[src/rtl/pipeline_hazard_ctrl.sv]
// -----------------------------------------------------------------------------
// pipeline_hazard_ctrl
//   Hazard and stall controller for a five-stage in-order pipeline. It drives
//   the per-stage enables and pipeline-register flushes in the same cycle as
//   the hazard is seen, so there is no added latency. It handles these cases:
//     - load-use     : bubble into Execute, hold Fetch/Decode for one cycle
//     - taken branch : squash the wrong-path instructions in Decode/Execute
//     - multi-cycle  : hold the front end while a mul/div runs MD_CYCLES cycles
//     - mem_stall    : freeze every stage until data memory is ready
//   It also counts the cycles in which Fetch was held (enF=0).
//
// Parameters
//   MD_CYCLES  front-end stall cycles per multi-cycle op (2..32)
//   CNT_W      width of the stall_cycles counter
//
// Ports
//   clk, reset              single clock; synchronous active-high reset
//   rs1D, rs2D              source registers of the instruction in Decode
//   rdE, memreadE           destination register / load flag in Execute
//   pcsrcE                  taken branch or jump resolved in Execute
//   md_startE               multi-cycle op in Execute
//   mem_stall               data memory not ready
//   enF..enW                stage enables
//   flushD, flushE, flushM  synchronous clears for the D/E/M registers
//   md_busy, md_done        multi-cycle op in progress / release pulse
//   stall_cycles            saturating count of cycles with enF=0
// -----------------------------------------------------------------------------
module pipeline_hazard_ctrl #(
  parameter int MD_CYCLES = 8,
  parameter int CNT_W     = 16
) (
  input  logic             clk,
  input  logic             reset,
  input  logic [4:0]       rs1D,
  input  logic [4:0]       rs2D,
  input  logic [4:0]       rdE,
  input  logic             memreadE,
  input  logic             pcsrcE,
  input  logic             md_startE,
  input  logic             mem_stall,
  output logic             enF,
  output logic             enD,
  output logic             enE,
  output logic             enM,
  output logic             enW,
  output logic             flushD,
  output logic             flushE,
  output logic             flushM,
  output logic             md_busy,
  output logic             md_done,
  output logic [CNT_W-1:0] stall_cycles
);

  // Down-counter just wide enough to hold MD_CYCLES-1.
  localparam int CW = (MD_CYCLES > 2) ? $clog2(MD_CYCLES) : 1;

  typedef enum logic {
    RUN  = 1'b0,
    BUSY = 1'b1
  } state_e;

  state_e           state_q, state_d;
  logic [CW-1:0]    cnt_q, cnt_d;
  logic [CNT_W-1:0] stall_cycles_q, stall_cycles_d;
  logic             load_use;

  // The load result is not ready until after Memory. Register x0 is
  // hard-wired to zero, so a load that targets x0 creates no dependency.
  assign load_use = memreadE && (rdE != 5'd0) && ((rdE == rs1D) || (rdE == rs2D));

  // NOTE: every signal written here gets a default first. A path that
  // leaves a signal unassigned would make synthesis infer a latch.
  always_comb begin
    state_d = state_q;
    cnt_d   = cnt_q;
    enF     = 1'b1;
    enD     = 1'b1;
    enE     = 1'b1;
    enM     = 1'b1;
    enW     = 1'b1;
    flushD  = 1'b0;
    flushE  = 1'b0;
    flushM  = 1'b0;
    md_busy = 1'b0;
    md_done = 1'b0;

    if (reset) begin
      // Pass-through controls while in reset. The flops reload in always_ff.
      state_d = RUN;
      cnt_d   = '0;
    end else if (mem_stall) begin
      // Full freeze. State and cnt keep their values.
      enF     = 1'b0;
      enD     = 1'b0;
      enE     = 1'b0;
      enM     = 1'b0;
      enW     = 1'b0;
      md_busy = (state_q == BUSY);
    end else begin
      unique case (state_q)
        RUN: begin
          // md_startE wins over pcsrcE, and pcsrcE wins over load-use.
          if (md_startE) begin
            enF     = 1'b0;
            enD     = 1'b0;
            enE     = 1'b0;
            flushM  = 1'b1;
            state_d = BUSY;
            cnt_d   = CW'(MD_CYCLES - 1);
          end else if (pcsrcE) begin
            flushD = 1'b1;
            flushE = 1'b1;
          end else if (load_use) begin
            enF    = 1'b0;
            enD    = 1'b0;
            flushE = 1'b1;
          end
        end
        BUSY: begin
          md_busy = 1'b1;
          if (cnt_q != '0) begin
            enF    = 1'b0;
            enD    = 1'b0;
            enE    = 1'b0;
            flushM = 1'b1;
            cnt_d  = cnt_q - CW'(1);
          end else begin
            // Release cycle. A md_startE still held high is ignored here.
            md_done = 1'b1;
            state_d = RUN;
          end
        end
        default: state_d = RUN;
      endcase
    end
  end

  // The counter stops at all-ones instead of wrapping back to zero.
  always_comb begin
    stall_cycles_d = stall_cycles_q;
    if (!enF && (stall_cycles_q != '1)) begin
      stall_cycles_d = stall_cycles_q + CNT_W'(1);
    end
  end

  // NOTE: sequential state uses non-blocking assignments. All flops then
  // update together at the edge, whatever order the statements are in.
  always_ff @(posedge clk) begin
    if (reset) begin
      state_q        <= RUN;
      cnt_q          <= '0;
      stall_cycles_q <= '0;
    end else begin
      state_q        <= state_d;
      cnt_q          <= cnt_d;
      stall_cycles_q <= stall_cycles_d;
    end
  end

  assign stall_cycles = stall_cycles_q;

endmodule

[config.mk]
export PLATFORM = asap7
export DESIGN_NAME = pipeline_hazard_ctrl
export DESIGN_NICKNAME = d
export VERILOG_FILES = /design/src/rtl/pipeline_hazard_ctrl.sv
export SDC_FILE = /design/constraint.sdc
export NUM_CORES = 1
export LEC_CHECK = 0
export BUFFER_PORTS_ARGS = -buffer_cell BUFx2_ASAP7_75t_R
export CAP_MARGIN = 20
export CORE_MARGIN = 2
export CORE_UTILIZATION = 48
export CORNER = BC
export CTS_BUF_LIST = BUFx4_ASAP7_75t_R BUFx8_ASAP7_75t_R
export DETAILED_ROUTE_END_ITERATION = 6
export PLACE_DENSITY = 0.77
export REMOVE_ABC_BUFFERS = 1
export SLEW_MARGIN = 20
export SYNTH_ARGS = -nofsm -noshare
export SYNTH_HDL_FRONTEND = slang
export SYNTH_SLANG_ARGS = --single-unit
[constraint.sdc]
# times in ps, capacitances in fF
create_clock -name clk -period 230 [get_ports clk]
set_input_delay 23 -clock clk [delete_from_list [all_inputs] [get_ports clk]]
set_output_delay 23 -clock clk [all_outputs]
set_load 1 [all_outputs]
* Word level (Yosys, flattened, before mapping)
Cells that the tools add are included.
W data, S select, Z words.
** Word-level totals
- Bits in writable memories :: 0
- ROM bits :: 0
- Bits in latches :: 0
- Word-level logic and storage cells :: 58
- Memories kept :: 0
- Input bits :: 21
- Bits in registers :: 20
** Operators by class
- Div/mod/pow operators :: 0
- Mux-type cells :: 38
- Add/subtract/negate cells :: 2
- Multipliers :: 0
- Order comparisons :: 0
- Reductions and logical operators :: 8
- Bitwise gates (word level) :: 2
- Shifts and indexed selects :: 0
- Eq/ne operators :: 5
** Operators by type and width (number)
- $mux W1 :: 32
- $add A16 B1 Y16 const B :: 1
- $ne A16 B16 Y1 const B :: 1
- $eq A5 B5 Y1 :: 2
- $mux W3 :: 2
- $pmux W1 S2 :: 3
- $pmux W3 S2 :: 1
- $reduce_bool A5 Y1 :: 1
- $logic_and A1 B1 Y1 :: 3
- $reduce_and A3 Y1 :: 1
- $reduce_bool A3 Y1 :: 1
- $sub A3 B1 Y3 const B :: 1
- $ne A2 B1 Y1 const B :: 1
- $ne A2 B2 Y1 const B :: 1
- $not A1 Y1 :: 2
- $logic_not A1 Y1 :: 1
- $logic_or A1 B1 Y1 :: 1

* Logic depth before layout (Yosys ltp)
Gate-level depths: netlist of the first run.
- Depth after elaboration :: 11
- Gate-level depth with buffers :: 8
- Depth with buffers taken out :: 7

* Worst setup path before layout of the first run
OpenSTA, ideal clock, no wires.
- Path kind :: register -> register
- Start point :: reg stall_cycles_q[1], in the netlist stall_cycles[1]
- End point :: reg stall_cycles_q[3], in the netlist stall_cycles[3]
- Stages on the path, launching flop included :: 9
- Path slack :: 0.3 ps
- Clock period less this slack :: 229.7 ps
- Path buffers :: 2
- Library setup time :: 10.2 ps
- Arrival :: 219.5 ps
- Cell sequence :: DFFHQNx1 OR5x1 OR5x1 BUFx3 NOR3x1 BUFx3 OR4x1 OAI21x1 OA211x2
** On the way
- Word-level cells in the longest chain between the ends :: 2
- Elaborated cells between the ends (all ways) :: 3
- Those cells by class :: add/sub: 1; eq/ne: 1; reduce/logical: 1
** Ends and longest elaborated chain
- start: declaration :: line 64 : logic [CNT_W-1:0] stall_cycles_q, stall_cycles_d;
- start signal: assignment :: line 156 : stall_cycles_q <= stall_cycles_d;
- parallel branches: the longest is 2 deep, another holds $add A16 B1 Y16
Several ways; the timed one is not identified.
A chain may end at the register's enable or synchronous reset.

* Worst setup path after layout of the first run
- Start point :: reg stall_cycles_q[3], in the netlist stall_cycles[3]
- End point :: reg stall_cycles_q[8], in the netlist stall_cycles[8]
The elaborated chain is that of the path after synthesis.

==> summary.md, run 1 <==
| Metric | Value |
|---|---|
| Status | complete, no violations |
| Highest fanout seen on the critical path | 5 |
| Final hold vios | 0 |
| Overall power | 0.000284 W |
| Worst-path clk slew | 19 ps |
| Critical path startpoint | stall_cycles[3] |
| Layout Skew | ~3 ps |
| Initial Utilization | 51.8% |
| DRT iter0 DRCs | 17 |
| WL/cell | 1.73 um |
| Hold/Removal Path Class | in -> reg |
| CTS Sinks | 20 |
| Clk Latency, worst-skew pair | between 30 and 40 ps |
| Routability Congestion | 0.542 |
| Min cycle time layout | between 200 and 250 ps |
| Seq/Total Area, Yosys | 30.3% |
| Reg2reg path depth | 6 |
| Lkg Pwr | 16.1 nW |
| Layout cell share with drive strength beyond 1 | a little under half |
| Aggregate routed wire length | about 440 um |
| Cell family with most CP delay | simple AND/OR/NAND/NOR gates |
| Vert. Die Dim | roughly 10 um |
| Ant diodes | 0 |
| Commonest non-fill, non-tap cell in the layout | BUFx2 |
| Peak supply drop | ~3.9 mV |
| P&R area growth vs syn | 27.1% |
| Cts bufs inserted | 3 |
| Largest net degree at the start of global routing | 18 |
| Endpoints failing setup | 0 |
| Final layout net count | around 230 |
| Design Area, Final | between 20 and 25 sq um |
| Syn. warnings | 1 |
| Filler cells | 208 |
| Slew HR | approximately three quarters |
| Vias in the first global route | 1552 |
| Via Count | about 1600 |
| GRT Util Overall | between 4 and 5% |
| Largest cells by area after synthesis | DFFHQNx1 30%, XOR2x2 8.3%, INVx1 6.1%, OR3x1 5.0%, OA211x2 4.8% |
| DIE WIDTH | 10.3 um |
| Crit path cell chain | OR5x1 > OR5x1 > OR3x1 > BUFx3 > AND3x1 > NOR3x1 |
| CP arrival | between 200 and 250 ps |
| Placed Area | roughly 24 sq um |
| Synth cell types | 28 |
| Reg area | between 5 and 6 sq um |
| Slowest stage cell, crit path | OR5x1 |
| DRC | 0 |
| WP data required | 258 ps |
| Synthesized flop and latch total | 20 |
| Synth Area per Inst | roughly 0.12 sq um |
| Multi-input logic area | ~11 sq um |
| First-pass iteration count of the detailed router | 2 |
| GRT busiest layer | M3 |
| CP endpoint kind | flip-flop |
| CTS Root Buffer Type | BUFx4 |
| # Max-Cap Violations | 0 |
| Peak Freq | 4.55 GHz |
| Post-route ant nets | 0 |
| H-tree depth | 1 |
| Die Footprint | between 100 and 150 sq um |
| Dpl cells | approximately 250 |
| R2R Path Start | stall_cycles[3] |
| Global-route wire length before repair | about 700 um |
| Via/cell ratio | between 6 and 7 |
| Final HPWL DP | 366 um |
| Hold Path Stages | 2 |
| CTS tree | done |
| GR Util M2 | under 10% |
| Setup CP Type | reg -> reg |
| R2R Path End | stall_cycles[8] |
| Slew Viols, Final | 0 |
| Most frequent cells in the layout | 46 x BUFx2, 27 x INVx1, 19 x DFFHQNx1, 12 x BUFx3, 11 x OR3x1 |
| Unrepaired setup endpoints after global routing | false |
| Port bufs | 46 |
| M3 Use GR | approximately a tenth |
| R2R setup slack | 10 ps |
| Crit path buffers/inverters | 1 |
| GR Layer Usage M4 | ~3.2% |
| Most frequent CP cell | OR5x1 |
| Post-synth top area share | 30.3% |
| CP Launch Type | flip-flop |
| Synth area leader | DFFHQNx1 |
| # hold bufs at CTS | 0 |
| Cells after Synth | approximately 160 |
| Bufs on Longest Clock Path | 2 |
| Hold path endpoint | state_q |
| CP peak stage delay | ~44 ps |
| I/O Pins | 47 |
| Syn Std Cell Area | just under 20 sq um |
| Final std cells w/o fill | 255 |
| Worst-margin pin slew | 84.7 ps |
| Worst hold path startpoint | mem_stall |
| Fin crit share | approximately 96% |
| Grt ovf | 0 |
| Core footprint | 37.2 sq um |
| FP Rows | 22 |
| Power Density | between 10000 and 15000 nW/um^2 |
## sequential cells by signal (all words and copies together), names as in the netlist
signal and flops:
cnt_q 3, stall_cycles 16, state_q 1
## power breakdown
part / internal (W) / switching (W) / leakage, nW
combinational: 0.0000353 / 0.0000317 / 12.5
sequential: 0.000136 / 0.00000341 / 3.32
clock: 0.0000337 / 0.0000443 / 0.277
## through the flow
step           setup slack (ps)  hold WS, ps  utilization (%)  setup TNS (ps)
2_1_floorplan             -10.2         19.0                -           -47.6
3_3_place_gp               8.78         45.3             64.4               0
3_5_place_dp               6.97         45.6             64.4               0
4_1_cts                    10.5         2.65             65.8               0
5_1_grt                    4.95         3.34             65.8               0
6_report                   10.2         2.68             65.8               0
## worst max path at each step
stage,endpoint,depth (start not counted)
after floorplan,stall_cycles[1],6
after global placement,stall_cycles[4],6
after detailed placement,stall_cycles[4],6
after CTS,stall_cycles[8],6
after global routing,stall_cycles[4],6
final,stall_cycles[8],6
## metal layers
| metal | vias up | wire (um) |
|---|---|---|
| M1 | 654 | - |
| M2 | 839 | 157 |
| M3 | 97 | 213 |
| M4 | 24 | 49 |
| M5 | 0 | 20 |
| M6 | 0 | 0 |
| M7 | - | 0 |
## Yosys cell counts, drive strengths merged
cell    instances
INV            28
DFFHQN         20
OR3            11
BUF            10
XOR2           10
AND3            8
NOR2            8
OA211           8
AO21            7
OAI21           7
OR4             7
OR5             6
OA21            5
AND2            4
NAND2           4
AND5            3
AO31            3
OR2             3
NOR3            2
AND4            1
AO221           1
AOI221          1
OAI22           1
## what timing repair did
item / in CTS / in global routing
setup buffers: 1 / 0
endpoints found under the setup margin: 2 / 0
resized for setup: 1 / 0
## cell type report
cell class / instances / share of cell area [%]
multi-input combinational: 100 / 46.0
sequential: 20 / 23.9
timing repair buffer: 58 / 18.0
tap: 44 / 5.24
inverter: 28 / 5.18
clock buffer: 3 / 1.25
clock inverter: 1 / 0.298
timing repair inverter: 1 / 0.238
## cells by family (layout without fill, tap and decap cells)
family,after synthesis,in the layout,share of synthesized area [%]
AO/OA/AOI/OAI,33,33,21.2
XOR/XNOR,10,10,8.32
buffers and inverters,38,91,11.3
flip-flops,20,20,30.3
AND/OR/NAND/NOR,57,57,28.9
Note: power is estimated with default switching activity, not from simulation.
==> run 2, diff against run 1 <==
--- a/config.mk
+++ b/config.mk
@@ -7,12 +7,14 @@
 export LEC_CHECK = 0
 export BUFFER_PORTS_ARGS = -buffer_cell BUFx2_ASAP7_75t_R
 export CAP_MARGIN = 20
+export CELL_PAD_IN_SITES_DETAIL_PLACEMENT = 1
+export CELL_PAD_IN_SITES_GLOBAL_PLACEMENT = 1
 export CORE_MARGIN = 2
-export CORE_UTILIZATION = 48
+export CORE_UTILIZATION = 37
 export CORNER = BC
 export CTS_BUF_LIST = BUFx4_ASAP7_75t_R BUFx8_ASAP7_75t_R
 export DETAILED_ROUTE_END_ITERATION = 6
-export PLACE_DENSITY = 0.77
+export PLACE_DENSITY = 0.78
 export REMOVE_ABC_BUFFERS = 1
 export SLEW_MARGIN = 20
 export SYNTH_ARGS = -nofsm -noshare
==> summary.md, run 2 (synthesized netlist as in run 1, its figures left out) <==
| Metric | Value |
|---|---|
| # Max-Cap Violations | 0 (unchanged) |
| CP arrival | 197 ps (was 248 ps) |
| H-tree depth | 1 (unchanged) |
| Final setup margin | 9.94 ps (was 10.2 ps) |
| Largest net degree at the start of global routing | 18 (unchanged) |
| Setup CP Type | reg -> out (was reg -> reg) |
| Peak Freq | 4.54 GHz (was 4.55 GHz) |
| Die Footprint | 126 sq um (was 107 sq um) |
| Slew Viols, Final | 0 (unchanged) |
| Clk Latency, worst-skew pair | 38 ps (was 40 ps) |
| Min cycle time layout | 220 ps (about the same) |
| WP data required | 207 ps (was 258 ps) |
| Fin crit share | 95.7% (was 95.5%) |
| Aggregate routed wire length | 502 um (was 440 um) |
| First-pass iteration count of the detailed router | 3 (was 2) |
| Overall power | 0.000277 W (was 0.000284 W) |
| Core footprint | 50.0 sq um (was 37.2 sq um) |
| GRT Util Overall | 4.89% (was 4.97%) |
| Cts bufs inserted | 3 (unchanged) |
| Grt ovf | 0 (unchanged) |
| Status | complete, no violations (unchanged) |
| Final HPWL DP | 418 um (was 366 um) |
| DRT iter0 DRCs | 36 (was 17) |
| Most frequent cells in the layout | 46 x BUFx2, 27 x INVx1, 19 x DFFHQNx1, 14 x BUFx3, 11 x OR3x1 (was 46 x BUFx2, 27 x INVx1, 19 x DFFHQNx1, 12 x BUFx3, 11 x OR3x1) |
| Commonest non-fill, non-tap cell in the layout | BUFx2 (unchanged) |
| Setup TNS Final | 0 ps (unchanged) |
| Dpl cells | 259 (was 249) |
| I/O Pins | 47 (unchanged) |
| Slowest stage cell, crit path | DFFHQNx2 (was OR5x1) |
| Highest fanout seen on the critical path | 6 (was 5) |
| Cell family with most CP delay | flip-flops (was simple AND/OR/NAND/NOR gates) |
| Layout Skew | 1.66 ps (was 2.98 ps) |
| DIE WIDTH | 11.2 um (was 10.3 um) |
| Flip-flop count of the largest register after layout | 16 (unchanged) |
| Ant diodes | 0 (unchanged) |
| P&R area growth vs syn | 28.8% (was 27.1%) |
| Final hold vios | 0 (unchanged) |
| Place WS | 13.2 ps (was 6.97 ps) |
| CTS Sinks | 20 (unchanged) |
| CTS tree | done (unchanged) |
| Worst-path clk slew | 16 ps (was 19 ps) |
| Vert. Die Dim | 11.2 um (was 10.3 um) |
| CP peak stage delay | 51 ps (was 44 ps) |
| Via/cell ratio | 6.05 (was 6.33) |
| Endpoints failing setup | 0 (unchanged) |
| Bufs on Longest Clock Path | 2 (unchanged) |
| Final std cells w/o fill | 264 (was 255) |
| Crit path cell chain | AND4x1 > OA21x2 > OAI22x1 > INVx4 > BUFx2 (was OR5x1 > OR5x1 > OR3x1 > BUFx3 > AND3x1 > NOR3x1) |
| Peak supply drop | 2.74 mV (was 3.91 mV) |
| Filler cells | 387 (was 208) |
| Vias in the first global route | 1599 (was 1552) |
| CP Launch Type | flip-flop (unchanged) |
| Worst-margin pin slew | 83.3 ps (was 84.7 ps) |
| Port bufs | 46 (unchanged) |
| Global-route wire length before repair | 793 um (was 716 um) |
| CTS Root Buffer Type | BUFx4 (unchanged) |
| Post-route ant nets | 0 (unchanged) |
| Final layout net count | 235 (was 233) |
| Routability Congestion | 0.521 (was 0.542) |
| Crit path buffers/inverters | 2 (was 1) |
| Hold/Removal Path Class | in -> reg (unchanged) |
| Layout cell share with drive strength beyond 1 | 47.6% (was 47.4%) |
| Power Density | 11200 nW/um^2 (was 11600 nW/um^2) |
| Lkg Pwr | 16.3 nW (was 16.1 nW) |
| Slew HR | 74.0% (was 73.5%) |
| Final core utilization | 49.6% (was 65.8%) |
| WL/cell | 1.90 um (was 1.73 um) |
| FP Rows | 26 (was 22) |
| CP endpoint kind | primary output (was flip-flop) |
| Initial Utilization | 38.5% (was 51.8%) |
| Unrepaired setup endpoints after global routing | false (unchanged) |
| Via Count | 1596 (was 1614) |
| # hold bufs at CTS | 0 (unchanged) |
| DRC | 0 (unchanged) |
-- run 2: cell types whose count changed in the layout (fill, tap and decap cells not counted), sizes merged --
cell | before | now
BUF | 61 | 63
INV | 30 | 29
-- run 2: final cells by class --
type                    count  area (sq um)  share of cell area [%]
clock buffers               3         0.306                    1.23
inverters                  28          1.27                    5.11
repair inverters            1        0.0583                   0.235
repair buffers             60          4.58                    18.4
flip-flops and latches     20          5.85                    23.5
well taps                  52          1.52                    6.11
multi-input cells         100          11.3                    45.3
-- run 2: report_power, final --
group / internal, W / leakage [nW] / switching (W)
sequential: 0.000136 / 3.32 / 0.00000344
combinational: 0.0000353 / 12.8 / 0.0000322
clock: 0.0000315 / 0.228 / 0.0000389
total: 0.000203 / 16.3 / 0.0000745
-- run 2: what timing repair did --
item / in CTS / in global routing
endpoints found under the hold margin: 0 / 0
setup endpoints to repair: 2 / 0
setup buffers: 1 / 0
resized for setup: 1 / 0
-- run 2: final timing paths --
check	from	endpoint	slack, ps	depth (start not counted)
worst min-delay path	mem_stall	state_q	5	2
worst max-delay path	cnt_q[0]	enF	10	5
worst min register to register	stall_cycles[15]	stall_cycles[14]	46	1
worst max register to register	stall_cycles[2]	stall_cycles[4]	18	6
-- run 2: worst register-to-register path: stages (launching register included) --
cell      delay [ps]
DFFHQNx1          40
OR5x1             35
OR5x1             41
NOR3x1            31
OR5x1             30
OAI21x1            8
OA211x2           26
-- run 2: stage by stage --
stage	hold WS, ps	instance area (sq um)
final	4.53	24.8
after floorplan	19.0	18.4
after CTS	3.81	24.8
after global placement	45.3	24.4
after global routing	3.53	24.8
after detailed placement	46.1	24.4
-- run 2: metal layers --
metal / part of all wire [%] / routed length [um] / GRT usage [%] / vias to the layer above
M1: - / - / - / 657
M2: 35 / 177 / 9.13 / 822
M5: 4.0 / 20 / 1.68 / 0
M3: 48 / 239 / 9.89 / 92
M4: 13 / 64 / 3.11 / 25
M6: 0 / 0 / 0 / 0
M7: 0 / 0 / 0 / -
==> run 3, diff against run 2 <==
--- a/config.mk
+++ b/config.mk
@@ -10,11 +10,10 @@
 export CELL_PAD_IN_SITES_DETAIL_PLACEMENT = 1
 export CELL_PAD_IN_SITES_GLOBAL_PLACEMENT = 1
 export CORE_MARGIN = 2
-export CORE_UTILIZATION = 37
+export CORE_UTILIZATION = 35
 export CORNER = BC
-export CTS_BUF_LIST = BUFx4_ASAP7_75t_R BUFx8_ASAP7_75t_R
 export DETAILED_ROUTE_END_ITERATION = 6
-export PLACE_DENSITY = 0.78
+export PLACE_DENSITY = 0.74
 export REMOVE_ABC_BUFFERS = 1
 export SLEW_MARGIN = 20
 export SYNTH_ARGS = -nofsm -noshare
==> summary.md, run 3 (synthesized netlist as in run 1, its figures left out) <==
| Metric | Value |
|---|---|
| Largest net degree at the start of global routing | 18 (unchanged) |
| Final layout net count | 233 (was 235) |
| Most frequent CP cell | OR5x1 |
| Routability Congestion | 0.544 (was 0.521) |
| CP peak stage delay | 44 ps (was 51 ps) |
| First-pass iteration count of the detailed router | 2 (was 3) |
| Fin crit share | 96.2% (was 95.7%) |
| Min Hold Slack | 5.42 ps (was 4.53 ps) |
| Worst-path clk slew | 28 ps (was 16 ps) |
| Setup CP Type | reg -> reg (was reg -> out) |
| H-tree depth | 1 (unchanged) |
| Highest fanout seen on the critical path | 5 (was 6) |
| CTS tree | done (unchanged) |
| Via/cell ratio | 6.13 (was 6.05) |
| Dpl cells | 257 (was 259) |
| Crit path cell chain | OR5x1 > OR5x1 > OR3x1 > BUFx3 > AND3x1 > NOR3x1 (was AND4x1 > OA21x2 > OAI22x1 > INVx4 > BUFx2) |
| Final hold vios | 0 (unchanged) |
| Status | complete, no violations (unchanged) |
| Via Count | 1611 (was 1596) |
| Initial Utilization | 37.4% (was 38.5%) |
| Unrepaired setup endpoints after global routing | false (unchanged) |
| Final HPWL DP | 420 um (was 418 um) |
| Final std cells w/o fill | 263 (was 264) |
| Port bufs | 46 (unchanged) |
| DIE WIDTH | 11.4 um (was 11.2 um) |
| Min cycle time layout | 221 ps (was 220 ps) |
| Peak supply drop | 2.67 mV (was 2.74 mV) |
| Lkg Pwr | 16.0 nW (was 16.3 nW) |
| DRC | 0 (unchanged) |
| Setup TNS Final | 0 ps (unchanged) |
| Peak Freq | 4.52 GHz (was 4.54 GHz) |
| Die Footprint | 130 sq um (was 126 sq um) |
| FP Rows | 26 (unchanged) |
| Ant diodes | 0 (unchanged) |
| Layout cell share with drive strength beyond 1 | 47.4% (was 47.6%) |
| Worst-margin pin slew | 86.3 ps (was 83.3 ps) |
| Layout Skew | 2.93 ps (was 1.66 ps) |
| Aggregate routed wire length | 513 um (was 502 um) |
| Final setup margin | 8.82 ps (was 9.94 ps) |
| Global-route wire length before repair | 825 um (was 793 um) |
| GRT Util Overall | 4.73% (was 4.89%) |
| Grt ovf | 0 (unchanged) |
| Hold/Removal Path Class | in -> reg (unchanged) |
| DRT iter0 DRCs | 17 (was 36) |
| Place WS | 4.85 ps (was 13.2 ps) |
| Core footprint | 51.6 sq um (was 50.0 sq um) |
| CP endpoint kind | flip-flop (was primary output) |
| CTS Root Buffer Type | BUFx2 (was BUFx4) |
| Final core utilization | 47.8% (was 49.6%) |
| Slew HR | 73.0% (was 74.0%) |
| Vert. Die Dim | 11.4 um (was 11.2 um) |
| # hold bufs at CTS | 0 (unchanged) |
| Bufs on Longest Clock Path | 2 (unchanged) |
| Commonest non-fill, non-tap cell in the layout | BUFx2 (unchanged) |
| Post-route ant nets | 0 (unchanged) |
| Slew Viols, Final | 0 (unchanged) |
| Most frequent cells in the layout | 49 x BUFx2, 27 x INVx1, 19 x DFFHQNx1, 12 x BUFx3, 11 x OR3x1 (was 46 x BUFx2, 27 x INVx1, 19 x DFFHQNx1, 14 x BUFx3, 11 x OR3x1) |
| CTS Sinks | 20 (unchanged) |
| Clk Latency, worst-skew pair | 35 ps (was 38 ps) |
| Flip-flop count of the largest register after layout | 16 (unchanged) |
| Endpoints failing setup | 0 (unchanged) |
| WP data required | 255 ps (was 207 ps) |
| WL/cell | 1.95 um (was 1.90 um) |
| # Max-Cap Violations | 0 (unchanged) |
| Cts bufs inserted | 3 (unchanged) |
| I/O Pins | 47 (unchanged) |
| CP arrival | 246 ps (was 197 ps) |
| Power Density | 11000 nW/um^2 (was 11200 nW/um^2) |
| Slowest stage cell, crit path | OR5x1 (was DFFHQNx2) |
| CP Launch Type | flip-flop (unchanged) |
| P&R area growth vs syn | 27.8% (was 28.8%) |
| Vias in the first global route | 1642 (was 1599) |
[run 3: critical path: cells and delay by family (launching register included)]
family	cells	cell delay [ps]
AND/OR/NAND/NOR	5	145
buffers and inverters	1	23
flip-flops	1	41
[run 3: path summary, 6_finish.rpt]
| kind | startpoint | end | slack [ps] | cells after the start |
|---|---|---|---|---|
| max reg2reg | stall_cycles[3] | stall_cycles[8] | 9 | 6 |
| min reg2reg | stall_cycles[15] | stall_cycles[14] | 48 | 1 |
| min | mem_stall | state_q | 5 | 2 |
| max | stall_cycles[3] | stall_cycles[8] | 9 | 6 |
[run 3: power by group]
| part | internal, W | total (W) | switching (W) |
|---|---|---|---|
| sequential | 0.000135 | 0.000139 | 0.00000336 |
| clock | 0.0000203 | 0.0000655 | 0.0000451 |
| combinational | 0.0000354 | 0.0000679 | 0.0000325 |
[run 3: per-layer routing]
| layer | wire length (um) | GRT usage (%) | vias up |
|---|---|---|---|
| M2 | 190 | 8.89 | 844 |
| M3 | 240 | 9.46 | 89 |
| M5 | 21 | 1.50 | 0 |
| M6 | 0 | 0 | 0 |
| M7 | 0 | 0 | - |
| M1 | - | - | 654 |
| M4 | 61 | 3.22 | 24 |
[run 3: per-stage QoR]
step                cell area (sq um)  power, W
CTS                              24.6  0.000273
global route                     24.6  0.000280
finish                           24.6  0.000272
detailed placement               24.2  0.000210
floorplan                        18.4  0.000185
global placement                 24.2  0.000209
[run 3: area by class of cell]
| class | count | area, sq um |
|---|---|---|
| Clock inverter | 1 | 0.0729 |
| Tap cell | 52 | 1.52 |
| Inverter | 28 | 1.27 |
| Multi-Input combinational cell | 100 | 11.3 |
| Sequential cell | 20 | 5.85 |
| Clock buffer | 3 | 0.219 |
| Timing Repair Buffer | 58 | 4.40 |
| Timing Repair inverter | 1 | 0.0583 |
| Fill cell | 385 | 26.9 |
[run 3: timing repair]
item / CTS / global route
setup buffers: 1 / 0
resized for setup: 1 / 0
endpoints found under the setup margin: 2 / 0
